[config.mk]
export PLATFORM = ihp-sg13g2
export DESIGN_NAME = ex_mem_dump
export DESIGN_NICKNAME = d
export VERILOG_FILES = /design/src/rtl/ex_mem_dump_pkg.sv /design/src/rtl/ex_mem_dump.sv
export SDC_FILE = /design/constraint.sdc
export NUM_CORES = 1
export LEC_CHECK = 0
export BUFFER_PORTS_ARGS = -buffer_cell sg13g2_buf_1
export CAP_MARGIN = 25
export CORE_MARGIN = 25
export CORE_UTILIZATION = 55
export DETAILED_ROUTE_END_ITERATION = 8
export GPL_TIMING_DRIVEN = 0
export PLACE_DENSITY = 0.82
export SETUP_SLACK_MARGIN = 0.02
export SLEW_MARGIN = 20
export SYNTH_ARGS = -nofsm -noshare
export SYNTH_HDL_FRONTEND = slang
export SYNTH_SLANG_ARGS = --single-unit
export TNS_END_PERCENT = 20
[constraint.sdc]
create_clock -name clk -period 4.9 [get_ports clk]
set_clock_uncertainty 0.05 [all_clocks]
set_input_delay 0.49 -clock clk [delete_from_list [all_inputs] [get_ports clk]]
set_output_delay 0.49 -clock clk [all_outputs]
set_load 0.1 [all_outputs]
[src/rtl/ex_mem_dump_pkg.sv]
// Shared constants and helpers for the pipeline-register debug dump blocks.
// Holds the dump FSM encoding, field numbering and the byte-select helper.
package ex_mem_dump_pkg;

  // Dump controller states
  typedef enum logic [1:0] {
    ST_IDLE = 2'd0,
    ST_SEND = 2'd1,
    ST_DONE = 2'd2
  } dump_state_e;

  // Field numbering inside a snapshot (stream order)
  localparam int FLD_CTRL    = 0;
  localparam int FLD_PC_ADDR = 1;
  localparam int FLD_PC_NEXT = 2;
  localparam int FLD_ALU     = 3;
  localparam int FLD_DATA2   = 4;
  localparam int FLD_INSTR   = 5;

  localparam int N_FIELDS       = 6;
  localparam int BYTES_PER_WORD = 4;
  localparam int WORD_W         = 32;

  localparam logic [7:0] DEFAULT_HEADER_BYTE = 8'hE3;

  // Snapshot of all captured fields, field 0 in the low word
  typedef logic [N_FIELDS-1:0][WORD_W-1:0] snap_t;

  // Select payload byte p: word p>>2, little-endian byte p[1:0]
  function automatic logic [7:0] payload_byte(input snap_t snap, input logic [4:0] p);
    logic [WORD_W-1:0] w;
    logic [7:0]        b;
    w = {WORD_W{1'b0}};
    b = 8'h00;
    if (p[4:2] < 3'(N_FIELDS)) begin
      w = snap[p[4:2]];
    end else begin
      w = {WORD_W{1'b0}};
    end
    case (p[1:0])
      2'd0:    b = w[7:0];
      2'd1:    b = w[15:8];
      2'd2:    b = w[23:16];
      2'd3:    b = w[31:24];
      default: b = 8'h00;
    endcase
    return b;
  endfunction

endpackage

[src/rtl/ex_mem_dump.sv]
// EX/MEM latch dump: snapshots the six EX/MEM fields on request and
// streams them byte by byte (optional header first) over valid/ready.
// All outputs are registered from the next-state values.
module ex_mem_dump
  import ex_mem_dump_pkg::*;
#(
  parameter int         DATA_WIDTH  = 32,
  parameter int         SEND_HEADER = 1,
  parameter logic [7:0] HEADER_BYTE = DEFAULT_HEADER_BYTE
) (
  input  logic                  clk,
  input  logic                  i_rst,
  input  logic [DATA_WIDTH-1:0] i_ctrl,
  input  logic [DATA_WIDTH-1:0] i_pc_addr,
  input  logic [DATA_WIDTH-1:0] i_pc_next,
  input  logic [DATA_WIDTH-1:0] i_alu,
  input  logic [DATA_WIDTH-1:0] i_data2,
  input  logic [DATA_WIDTH-1:0] i_instr,
  input  logic                  i_start,
  input  logic                  i_tx_ready,
  output logic [7:0]            o_tx_data,
  output logic                  o_tx_valid,
  output logic                  o_busy,
  output logic                  o_done
);

  // Index of the final byte of the stream
  localparam logic [4:0] LAST = 5'(N_FIELDS * BYTES_PER_WORD - 1 + SEND_HEADER);

  dump_state_e state_r, state_next_s;
  logic [4:0]  idx_r, idx_next_s;
  snap_t       snap_r, snap_next_s;

  logic [7:0]  tx_data_r, tx_data_next_s;
  logic        tx_valid_r, tx_valid_next_s;
  logic        busy_r, busy_next_s;
  logic        done_r, done_next_s;

  // Byte at stream index idx: header slot first when enabled
  function automatic logic [7:0] stream_byte(input logic [4:0] idx, input snap_t snap);
    logic [7:0] b;
    if ((SEND_HEADER != 0) && (idx == 5'd0)) begin
      b = HEADER_BYTE;
    end else begin
      b = payload_byte(snap, idx - 5'(SEND_HEADER));
    end
    return b;
  endfunction

  // Next-state, snapshot capture and next output values
  always_comb begin
    state_next_s    = state_r;
    idx_next_s      = idx_r;
    snap_next_s     = snap_r;
    tx_valid_next_s = 1'b0;
    tx_data_next_s  = 8'h00;
    busy_next_s     = 1'b0;
    done_next_s     = 1'b0;

    case (state_r)
      ST_IDLE: begin
        if (i_start) begin
          snap_next_s[FLD_CTRL]    = i_ctrl;
          snap_next_s[FLD_PC_ADDR] = i_pc_addr;
          snap_next_s[FLD_PC_NEXT] = i_pc_next;
          snap_next_s[FLD_ALU]     = i_alu;
          snap_next_s[FLD_DATA2]   = i_data2;
          snap_next_s[FLD_INSTR]   = i_instr;
          idx_next_s               = 5'd0;
          state_next_s             = ST_SEND;
        end else begin
          state_next_s = ST_IDLE;
        end
      end
      ST_SEND: begin
        if (tx_valid_r && i_tx_ready) begin
          if (idx_r == LAST) begin
            state_next_s = ST_DONE;
          end else begin
            idx_next_s = idx_r + 5'd1;
          end
        end else begin
          idx_next_s = idx_r;
        end
      end
      ST_DONE: begin
        state_next_s = ST_IDLE;
      end
      default: begin
        state_next_s = ST_IDLE;
      end
    endcase

    if (state_next_s == ST_SEND) begin
      tx_valid_next_s = 1'b1;
      tx_data_next_s  = stream_byte(idx_next_s, snap_next_s);
    end else begin
      tx_valid_next_s = 1'b0;
      tx_data_next_s  = 8'h00;
    end
    busy_next_s = (state_next_s != ST_IDLE);
    done_next_s = (state_next_s == ST_DONE);
  end

  // State, index, snapshot and output registers with synchronous reset
  always_ff @(posedge clk) begin
    if (i_rst) begin
      state_r    <= ST_IDLE;
      idx_r      <= 5'd0;
      snap_r     <= '0;
      tx_data_r  <= 8'h00;
      tx_valid_r <= 1'b0;
      busy_r     <= 1'b0;
      done_r     <= 1'b0;
    end else begin
      state_r    <= state_next_s;
      idx_r      <= idx_next_s;
      snap_r     <= snap_next_s;
      tx_data_r  <= tx_data_next_s;
      tx_valid_r <= tx_valid_next_s;
      busy_r     <= busy_next_s;
      done_r     <= done_next_s;
    end
  end

  assign o_tx_data  = tx_data_r;
  assign o_tx_valid = tx_valid_r;
  assign o_busy     = busy_r;
  assign o_done     = done_r;

endmodule
==> impl_metrics.toml, run 1 <==
[placement]
routabilityCongestion = 0.624
place.port_buffers = 205
dp_hpwl_mm = 52.7

[yosys]
synth.avg_cell_area_um2 = 15.4
ys_types = 36
postSynthCellCount = 1360
syn_area_mm2 = 0.0209
yosysTopAreaCell = "dfrbpq_1"
seq_area_frac_synth = 0.488
ys.flop_type = "dfrbpq_1"
yosysMostFrequentCell = "nand2_1"
yosysTopAreaCellShare = 0.488
yosys-top-cells-area = "dfrbpq_1 (49%), nand2_1 (13%), a21oi_1 (9.3%)"
synth_compound_area_frac = 0.147
synth_warnings = 1
muxShareOfSynthArea = 0.0651
ys_top_cells_by_count = "nand2_1 (380), a21oi_1 (215), dfrbpq_1 (208)"
synth-simple-area-share = 0.234
synth-xor-area-share = 0.00208
synth_comb_area_leader = "simple AND/OR/NAND/NOR gates"
ys_seq_elements = 208

[grt]
grt.overflow.total = 0
track_usage = 0.136
antenna_found_initial = 0
grt_pass1_wl_mm = 91.5
grt_pass1_vias = 11500
grt_max_degree = 11

[worst_setup_path]
slowest_stage = "buf_1"
crit_fanout = 8
path_depth = 18
max_stage_delay_ns = 0.37
worst_path_most_repeated_cell = "buf_1"
cp.required_ns = 5.01
worstPathArrival_ns = 3.47
crit_family = "buffers and inverters"
path_buf_inv = 14
worstRegToRegCells = 18
path_cells = "buf_8, buf_1, or2_1, buf_1, nor2_1, buf_2, buf_2, buf_1, buf_2, buf_1, buf_2, buf_1, buf_4, buf_1, buf_2, buf_1, nand2_1, a21oi_1"
worstSetupEndpointType = "register"
start_kind = "register"
critPathKind = "reg -> reg"

[floorplanning]
nWellTaps = 0
coreArea_mm2 = 0.0375
die_x_um = 245
dieHeight_um = 245
io_pins = 207
dieArea_mm2 = 0.0600
start_util = 0.557
rows = 51

[final_layout]
layout.nets = 2102
diodes = 0
final_util = 0.694
area_delta_synth_final_pct = 24.5
drive_gt1_frac = 0.0509

[power_and_ir_drop]
leakagePower_nw = 853
ir_drop_mv = 2.68
power_density_mw_per_mm2 = 167

[clocking]
cts_tree = "done"
htreeDepth = 2
holdBufCountCts = 0
clk_pin_slew_ns = 0.03
cts_root_buf = "buf_8"
insertion_delay_ns = 0.31
numCtsBuffers = 31
cts-resized-gates = 0
cts_sinks = 208
postCtsSetupBuffers = 0
clk_path_buf_depth = 3

[timing]
rsz0062_at_grt = "no"
tightest_slew_ns = 0.464
hold_viol = 0
fin_crit_sh = 0.686
min_period_ns = 3.36
tns_ns = 0
max_freq_mhz = 298
drv_slew = 0
setup_violations = 0
maxSlewHeadroom = 0.815
drv_fanout = 0

[detailed_routing]
drtAntennaViolNets = 0
wl_metal2_mm = 28.7
wl_metal3_mm = 27.6
route.vias.total = 12000
drt-initial-drc-count = 1110
dr.pass1.iters = 5
routed_via_density = 6.27
routed-wl-metal4_mm = 7.35
drcViolationCount = 0
post_drt_wl_per_cell_um = 33.8
wl_mm = 64.4

[flow_run]
maxCapViolations = 0

[run_status]
status = "completed"

[min_path]
min_path_cells = 2
hold_path_class = "reg -> reg"
metrics by stage:
stage               std cells  hold WS, ns  setup slack, ns  total power, mW  area [um^2]
floorplan                1567        0.224             2.70             2.73        22400
finish                   1906        0.245             1.54             4.34        26000
detailed placement       1872        0.238             1.60             2.93        24600
CTS                      1905        0.246             1.63             4.31        26000
global placement         1772        0.233             2.28             2.89        23900
global route             1906        0.262             1.40             4.42        26000
flip-flops by register name (all words and copies together), names as in the netlist:
name       flops
snap_r       192
o_tx_data      8
idx_r          5
state_r        2
o_busy         1
cells in the final DEF (no fill, tap or decap), types with 13 or more instances in the layout:
cell type and count:
a21oi_1 215, a221oi_1 13, buf_1 371, buf_16 29, buf_2 30, buf_4 14
buf_8 13, dfrbpq_1 208, inv_1 28, mux2_1 57, nand2_1 380, nand2b_1 13
nand3_1 17, nand4_1 20, nor2_1 90, nor2b_1 14, nor3_1 24, nor4_1 13
o21ai_1 79, tiehi 208
logic make-up after synthesis:
kind of cell	Yosys count
and+or+nand+nor	612
AOI/OAI and AO/OA	324
DFF	208
buffers and inverters	146
muxes	66
xor gates and xnor gates	3
other	1
cell type report:
type                       instances  area (um^2)
inverter                          28          152
fill                            1837        11500
clock buffer                      33         1390
timing repair buffer             306         2220
multi-input combinational       1005         9360
sequential                       208        10200
buffer                           118         1180
tie                              208         1510
metal layers:
layer / track usage / up-vias / part of all wire
Metal1: - / 5665 / -
Metal2: 0.323 / 5348 / 0.45
Metal3: 0.214 / 857 / 0.43
Metal4: 0.0204 / 82 / 0.11
Metal5: 0.00131 / - / 0.012
path summary, 6_finish.rpt:
kind,start,endpoint,slack (ns)
worst min register to register,snap_r[128]$_SDFF_PP0_,snap_r[128]$_SDFF_PP0_,0.25
worst max-delay path,state_r[0]$_SDFF_PP0_,snap_r[93]$_SDFF_PP0_,1.54
worst max register to register,state_r[0]$_SDFF_PP0_,snap_r[93]$_SDFF_PP0_,1.54
worst min-delay path,snap_r[128]$_SDFF_PP0_,snap_r[128]$_SDFF_PP0_,0.25
worst reg2reg max path: stages (launching register included):
cell and delay [ns]:
dfrbpq_1 0.21, buf_8 0.10, buf_1 0.13, or2_1 0.13, buf_1 0.10, nor2_1 0.06, buf_2 0.13, buf_2 0.12
buf_1 0.37, buf_2 0.22, buf_1 0.26, buf_2 0.17, buf_1 0.19, buf_4 0.16, buf_1 0.25, buf_2 0.17
buf_1 0.20, nand2_1 0.13, a21oi_1 0.09
where the power goes:
group,total [mW],switching (mW),internal (mW)
registers,2.45,0.0355,2.41
logic,0.489,0.312,0.176
clock network,1.40,0.503,0.900
total,4.34,0.851,3.49
No activity file was read; power rests on OpenSTA's default activity.
==> run 2, diff against run 1 <==
Settings changed: CORE_UTILIZATION 55 to 52, PLACE_DENSITY 0.82 to 0.81.
Clock period 4.9 ns to 2.95 ns, I/O delays scaled along.
==> run 2 against run 1 <==
  * Worst setup slack worse by 1.4 ns
  * Via count down 0.64%
  * Sequential cell count unchanged
  * Critical path depth down 1
  * Wire length up 0.62%
  * Combinational power up 68%
  * Critical path type unchanged
  * Critical endpoint is now o_tx_data[4]$_SDFF_PP0_
==> impl_metrics.toml, run 2 (synthesized netlist as in run 1, its figures left out) <==
[detailed_routing]
route.vias.total = 11900
routed_via_density = 6.22
dr.pass1.iters = 5
wl_metal2_mm = 29.3
routed-wl-metal4_mm = 6.80
drcViolationCount = 0
drtAntennaViolNets = 0
drt-initial-drc-count = 1036
wl_metal3_mm = 28.2
wl_mm = 64.8
post_drt_wl_per_cell_um = 33.9

[timing]
tns_ns = 0
drv_fanout = 0
max_freq_mhz = 354
setup_violations = 0
min_period_ns = 2.82
rsz0062_at_grt = "no"
tightest_slew_ns = 0.485
drv_slew = 0
hold_viol = 0
fin_crit_sh = 0.956
maxSlewHeadroom = 0.807

[grt]
grt_max_degree = 9
grt_pass1_wl_mm = 91.7
antenna_found_initial = 0
grt.overflow.total = 0
track_usage = 0.133
grt_pass1_vias = 11500

[final_layout]
multi_input_area_mm2 = 0.00940
area_delta_synth_final_pct = 25.0
final_area_mm2 = 0.0261
drive_gt1_frac = 0.0644
largest_reg_flops = 192
fillerInstances = 1993
seq_area_mm2 = 0.0102
largest-register = "snap_r"
diodes = 0
final_common_cell = "nand2_1"
layout_common_cells = "nand2_1 (380), buf_1 (352), a21oi_1 (215)"
layout.nets = 2105

[power_and_ir_drop]
power_density_mw_per_mm2 = 276
ir_drop_mv = 6.08
leakagePower_nw = 955
total_power_mw = 7.22

[clocking]
cts_tree = "done"
cts_sinks = 208
clk_path_buf_depth = 3
htreeDepth = 2
holdBufCountCts = 0
numCtsBuffers = 31
insertion_delay_ns = 0.31
clk_pin_slew_ns = 0.03
cts_root_buf = "buf_8"

[worst_setup_path]
rr_startpoint = "state_r[0]$_SDFF_PP0_"
slowest_stage = "o21ai_1"
crit_fanout = 8
worstPathArrival_ns = 2.93
max_stage_delay_ns = 0.38
cp.required_ns = 3.06
crit_family = "buffers and inverters"
critPathKind = "reg -> reg"
worstSetupEndpointType = "register"
setup.worst_path.start = "state_r[0]$_SDFF_PP0_"
start_kind = "register"
path_buf_inv = 8
path_cells = "buf_8, buf_1, and2_1, a22oi_1, buf_1, a21oi_2, o21ai_1, nand2_1, buf_4, buf_16, buf_4, buf_4, buf_2, o21ai_1, nand4_1, nand4_1, o21ai_1"

[floorplanning]
dieHeight_um = 250
io_pins = 207
dieArea_mm2 = 0.0627
rows = 52
nWellTaps = 0
coreArea_mm2 = 0.0392
start_util = 0.532
die_x_um = 250

[min_path]
hp-start = "i_data2[28]"
hold_path_class = "in -> reg"

[placement]
routabilityCongestion = 0.604
place.port_buffers = 205
dp_hpwl_mm = 53.1
postPlaceCellArea_mm2 = 0.0246

[flow_run]
maxCapViolations = 0

[run_status]
status = "completed"
run 2: cell count changes in the layout (fill, tap and decap cells not counted), sizes merged:
| cell | previous run | this run |
|---|---|---|
| buf | 457 | 460 |
run 2: area by class of cell:
type,count,share of cell area
Clock buffer,33,0.0531
Tie cell,208,0.0578
Inverter,28,0.00584
Timing Repair Buffer,309,0.0880
Sequential cell,208,0.390
Buffer,118,0.0452
Multi-Input combinational cell,1005,0.360
run 2: final timing paths:
check / cells after the start / slack, ns / endpoint
worst max register to register: 17 / 0.13 / o_tx_data[4]$_SDFF_PP0_
worst max-delay path: 17 / 0.13 / o_tx_data[4]$_SDFF_PP0_
worst min-delay path: 3 / 0.10 / snap_r[156]$_SDFF_PP0_
worst min register to register: 2 / 0.25 / snap_r[128]$_SDFF_PP0_
run 2: routing by layer:
metal | track usage | part of all wire
Metal2 | 0.314 | 0.45
Metal3 | 0.210 | 0.43
Metal4 | 0.0206 | 0.10
Metal5 | 0.00122 | 0.0079
run 2: tightest hold or removal path, stage by stage:
cell     delay, ns
buf_1         0.05
nand2_1       0.03
a21oi_1       0.05
run 2: report_power, final:
part           switching [mW]  internal, mW  total (mW)
Clock                   0.844          1.49        2.34
Combinational           0.522         0.300       0.821
Sequential             0.0567          4.00        4.06
run 2: repair_timing:
action | 4_1_cts | 5_1_grt
resized for setup | 10 | 19
endpoints found under the setup margin | 116 | 134
pin swaps | 0 | 3
setup buffers | 0 | 3
run 2: stage by stage:
stage	hold WS, ns	utilization	cells	worst slack, ns
finish	0.105	0.665	1909	0.129
CTS	0.0842	0.663	1906	0.0272
detailed placement	0.240	0.627	1873	-0.363
floorplan	0.224	-	1567	0.747
global placement	0.234	0.608	1772	0.501
global route	0.0824	0.665	1909	0.0206
==> run 3, diff against run 2 <==
Settings changed: CORE_MARGIN 25 to 22.
==> run 3 against run 2 <==
  * Sequential cell count is the same
  * Sequential power is essentially flat
  * Sequential share of layout area is essentially flat
  * First-iteration DRC count grew 4.5%
  * Hold slack lost 0.0064 ns
  * Critical endpoint is now o_tx_data[7]$_SDFF_PP0_
  * Largest cell class unchanged
  * Final area is essentially flat
  * Register-to-register slack is essentially flat
  * Wire length grew 0.23%
  * Core utilization shrank 0.21 points
  * Critical path type unchanged
  * Non-clock buffer count grew 3
==> impl_metrics.toml, run 3 (synthesized netlist as in run 1, its figures left out) <==
[placement]
dp_hpwl_mm = 53.2
routabilityCongestion = 0.609
place.port_buffers = 205

[detailed_routing]
wl_mm = 65.0
routed_via_density = 6.26
drtAntennaViolNets = 0
post_drt_wl_per_cell_um = 34.0
drt-initial-drc-count = 1083
dr.pass1.iters = 5
drcViolationCount = 0
route.vias.total = 12000

[timing]
fin_crit_sh = 0.959
rsz0062_at_grt = "yes"
drv_fanout = 0
max_freq_mhz = 353
tns_ns = 0
drv_slew = 0
tightest_slew_ns = 0.443
maxSlewHeadroom = 0.823
setup_violations = 0
min_period_ns = 2.83
hold_viol = 0

[worst_setup_path]
worst_path_most_repeated_cell = "buf_1"
path_depth = 17
start_kind = "register"
cp.required_ns = 3.07
critPathKind = "reg -> reg"
worstRegToRegCells = 17
crit_family = "buffers and inverters"
worstSetupEndpointType = "register"
slowest_stage = "buf_1"
worstPathArrival_ns = 2.95
max_stage_delay_ns = 0.31
path_cells = "buf_8, buf_1, nor2b_1, a22oi_1, a21o_1, buf_8, buf_1, a21oi_2, nor2_2, buf_2, buf_2, buf_1, a21oi_1, o21ai_1, nand4_1, nand3_1, a21oi_1"
path_buf_inv = 7
crit_fanout = 8

[min_path]
hold_path_class = "in -> reg"
min_path_cells = 3

[clocking]
htreeDepth = 2
numCtsBuffers = 31
cts_tree = "done"
cts_root_buf = "buf_8"
clk_pin_slew_ns = 0.03
holdBufCountCts = 0
cts_sinks = 208
insertion_delay_ns = 0.31
clk_path_buf_depth = 3

[grt]
grt_pass1_wl_mm = 92.0
grt.overflow.total = 0
grt_max_degree = 11
track_usage = 0.141
grt_pass1_vias = 11400
antenna_found_initial = 0

[final_layout]
diodes = 0
layout_common_cells = "nand2_1 (380), buf_1 (355), a21oi_1 (214)"
layout.nets = 2108
largest-register = "snap_r"
area_delta_synth_final_pct = 24.9
drive_gt1_frac = 0.0628
final_common_cell = "nand2_1"
largest_reg_flops = 192

[power_and_ir_drop]
ir_drop_mv = 8.97
total_power_mw = 7.22
leakagePower_nw = 961
power_density_mw_per_mm2 = 277

[floorplanning]
die_x_um = 244
dieHeight_um = 244
nWellTaps = 0
start_util = 0.531
io_pins = 207
rows = 52
coreArea_mm2 = 0.0393
dieArea_mm2 = 0.0597

[run_status]
status = "completed"

[flow_run]
maxCapViolations = 0
==> run 3: cell types whose count changed in the layout (fill, tap and decap cells not counted), sizes merged <==
cell / previous run / this run
buf: 460 / 463
==> run 3: metal layers <==
metal | global-route usage | vias to the layer above | wire length, um
Metal4 | 0.0331 | 36 | 8240
Metal2 | 0.334 | 5423 | 28800
Metal5 | 0 | - | 319
Metal1 | - | 5672 | -
Metal3 | 0.215 | 838 | 27600
==> run 3: path summary, 6_finish.rpt <==
kind         slack, ns                   from                      end
max               0.12  state_r[0]$_SDFF_PP0_  o_tx_data[7]$_SDFF_PP0_
min                0.1             i_instr[8]   snap_r[168]$_SDFF_PP0_
max reg2reg       0.12  state_r[0]$_SDFF_PP0_  o_tx_data[7]$_SDFF_PP0_
min reg2reg       0.25  snap_r[12]$_SDFF_PP0_    snap_r[12]$_SDFF_PP0_
==> run 3: cell type report <==
class,count,area [um^2]
buffer,118,1180
clock buffer,33,1390
fill,1992,13200
inverter,28,152
multi-input combinational,1005,9360
sequential,208,10200
tie,208,1510
timing repair buffer,312,2320
==> run 3: report_power, final <==
part           switching (mW)  internal, mW
combinational           0.526         0.299
clock                   0.840          1.49
sequential             0.0570          4.00
total                    1.42          5.80
==> run 3: what timing repair did <==
| item | 4_1_cts | 5_1_grt |
|---|---|---|
| setup buffers | 0 | 6 |
| cloned | 0 | 0 |
| setup endpoints to repair | 103 | 137 |
| endpoints found under the hold margin | 0 | 0 |
| pin swaps | 0 | 4 |
| gates resized for setup | 8 | 16 |
==> run 3: metrics by stage <==
stage	cells	setup slack [ns]	utilization	hold WS (ns)	cell area (um^2)
after floorplan	1567	0.747	-	0.224	22400
after global placement	1772	0.564	0.607	0.235	23900
after detailed placement	1872	-0.317	0.625	0.240	24600
after CTS	1905	0.0207	0.661	0.0847	26000
after global routing	1912	0.00114	0.663	0.0754	26100
final	1912	0.120	0.663	0.0985	26100
==> run 3: worst min-delay path, stage by stage <==
cell	delay [ns]
buf_1	0.05
nand2_1	0.03
a21oi_1	0.05
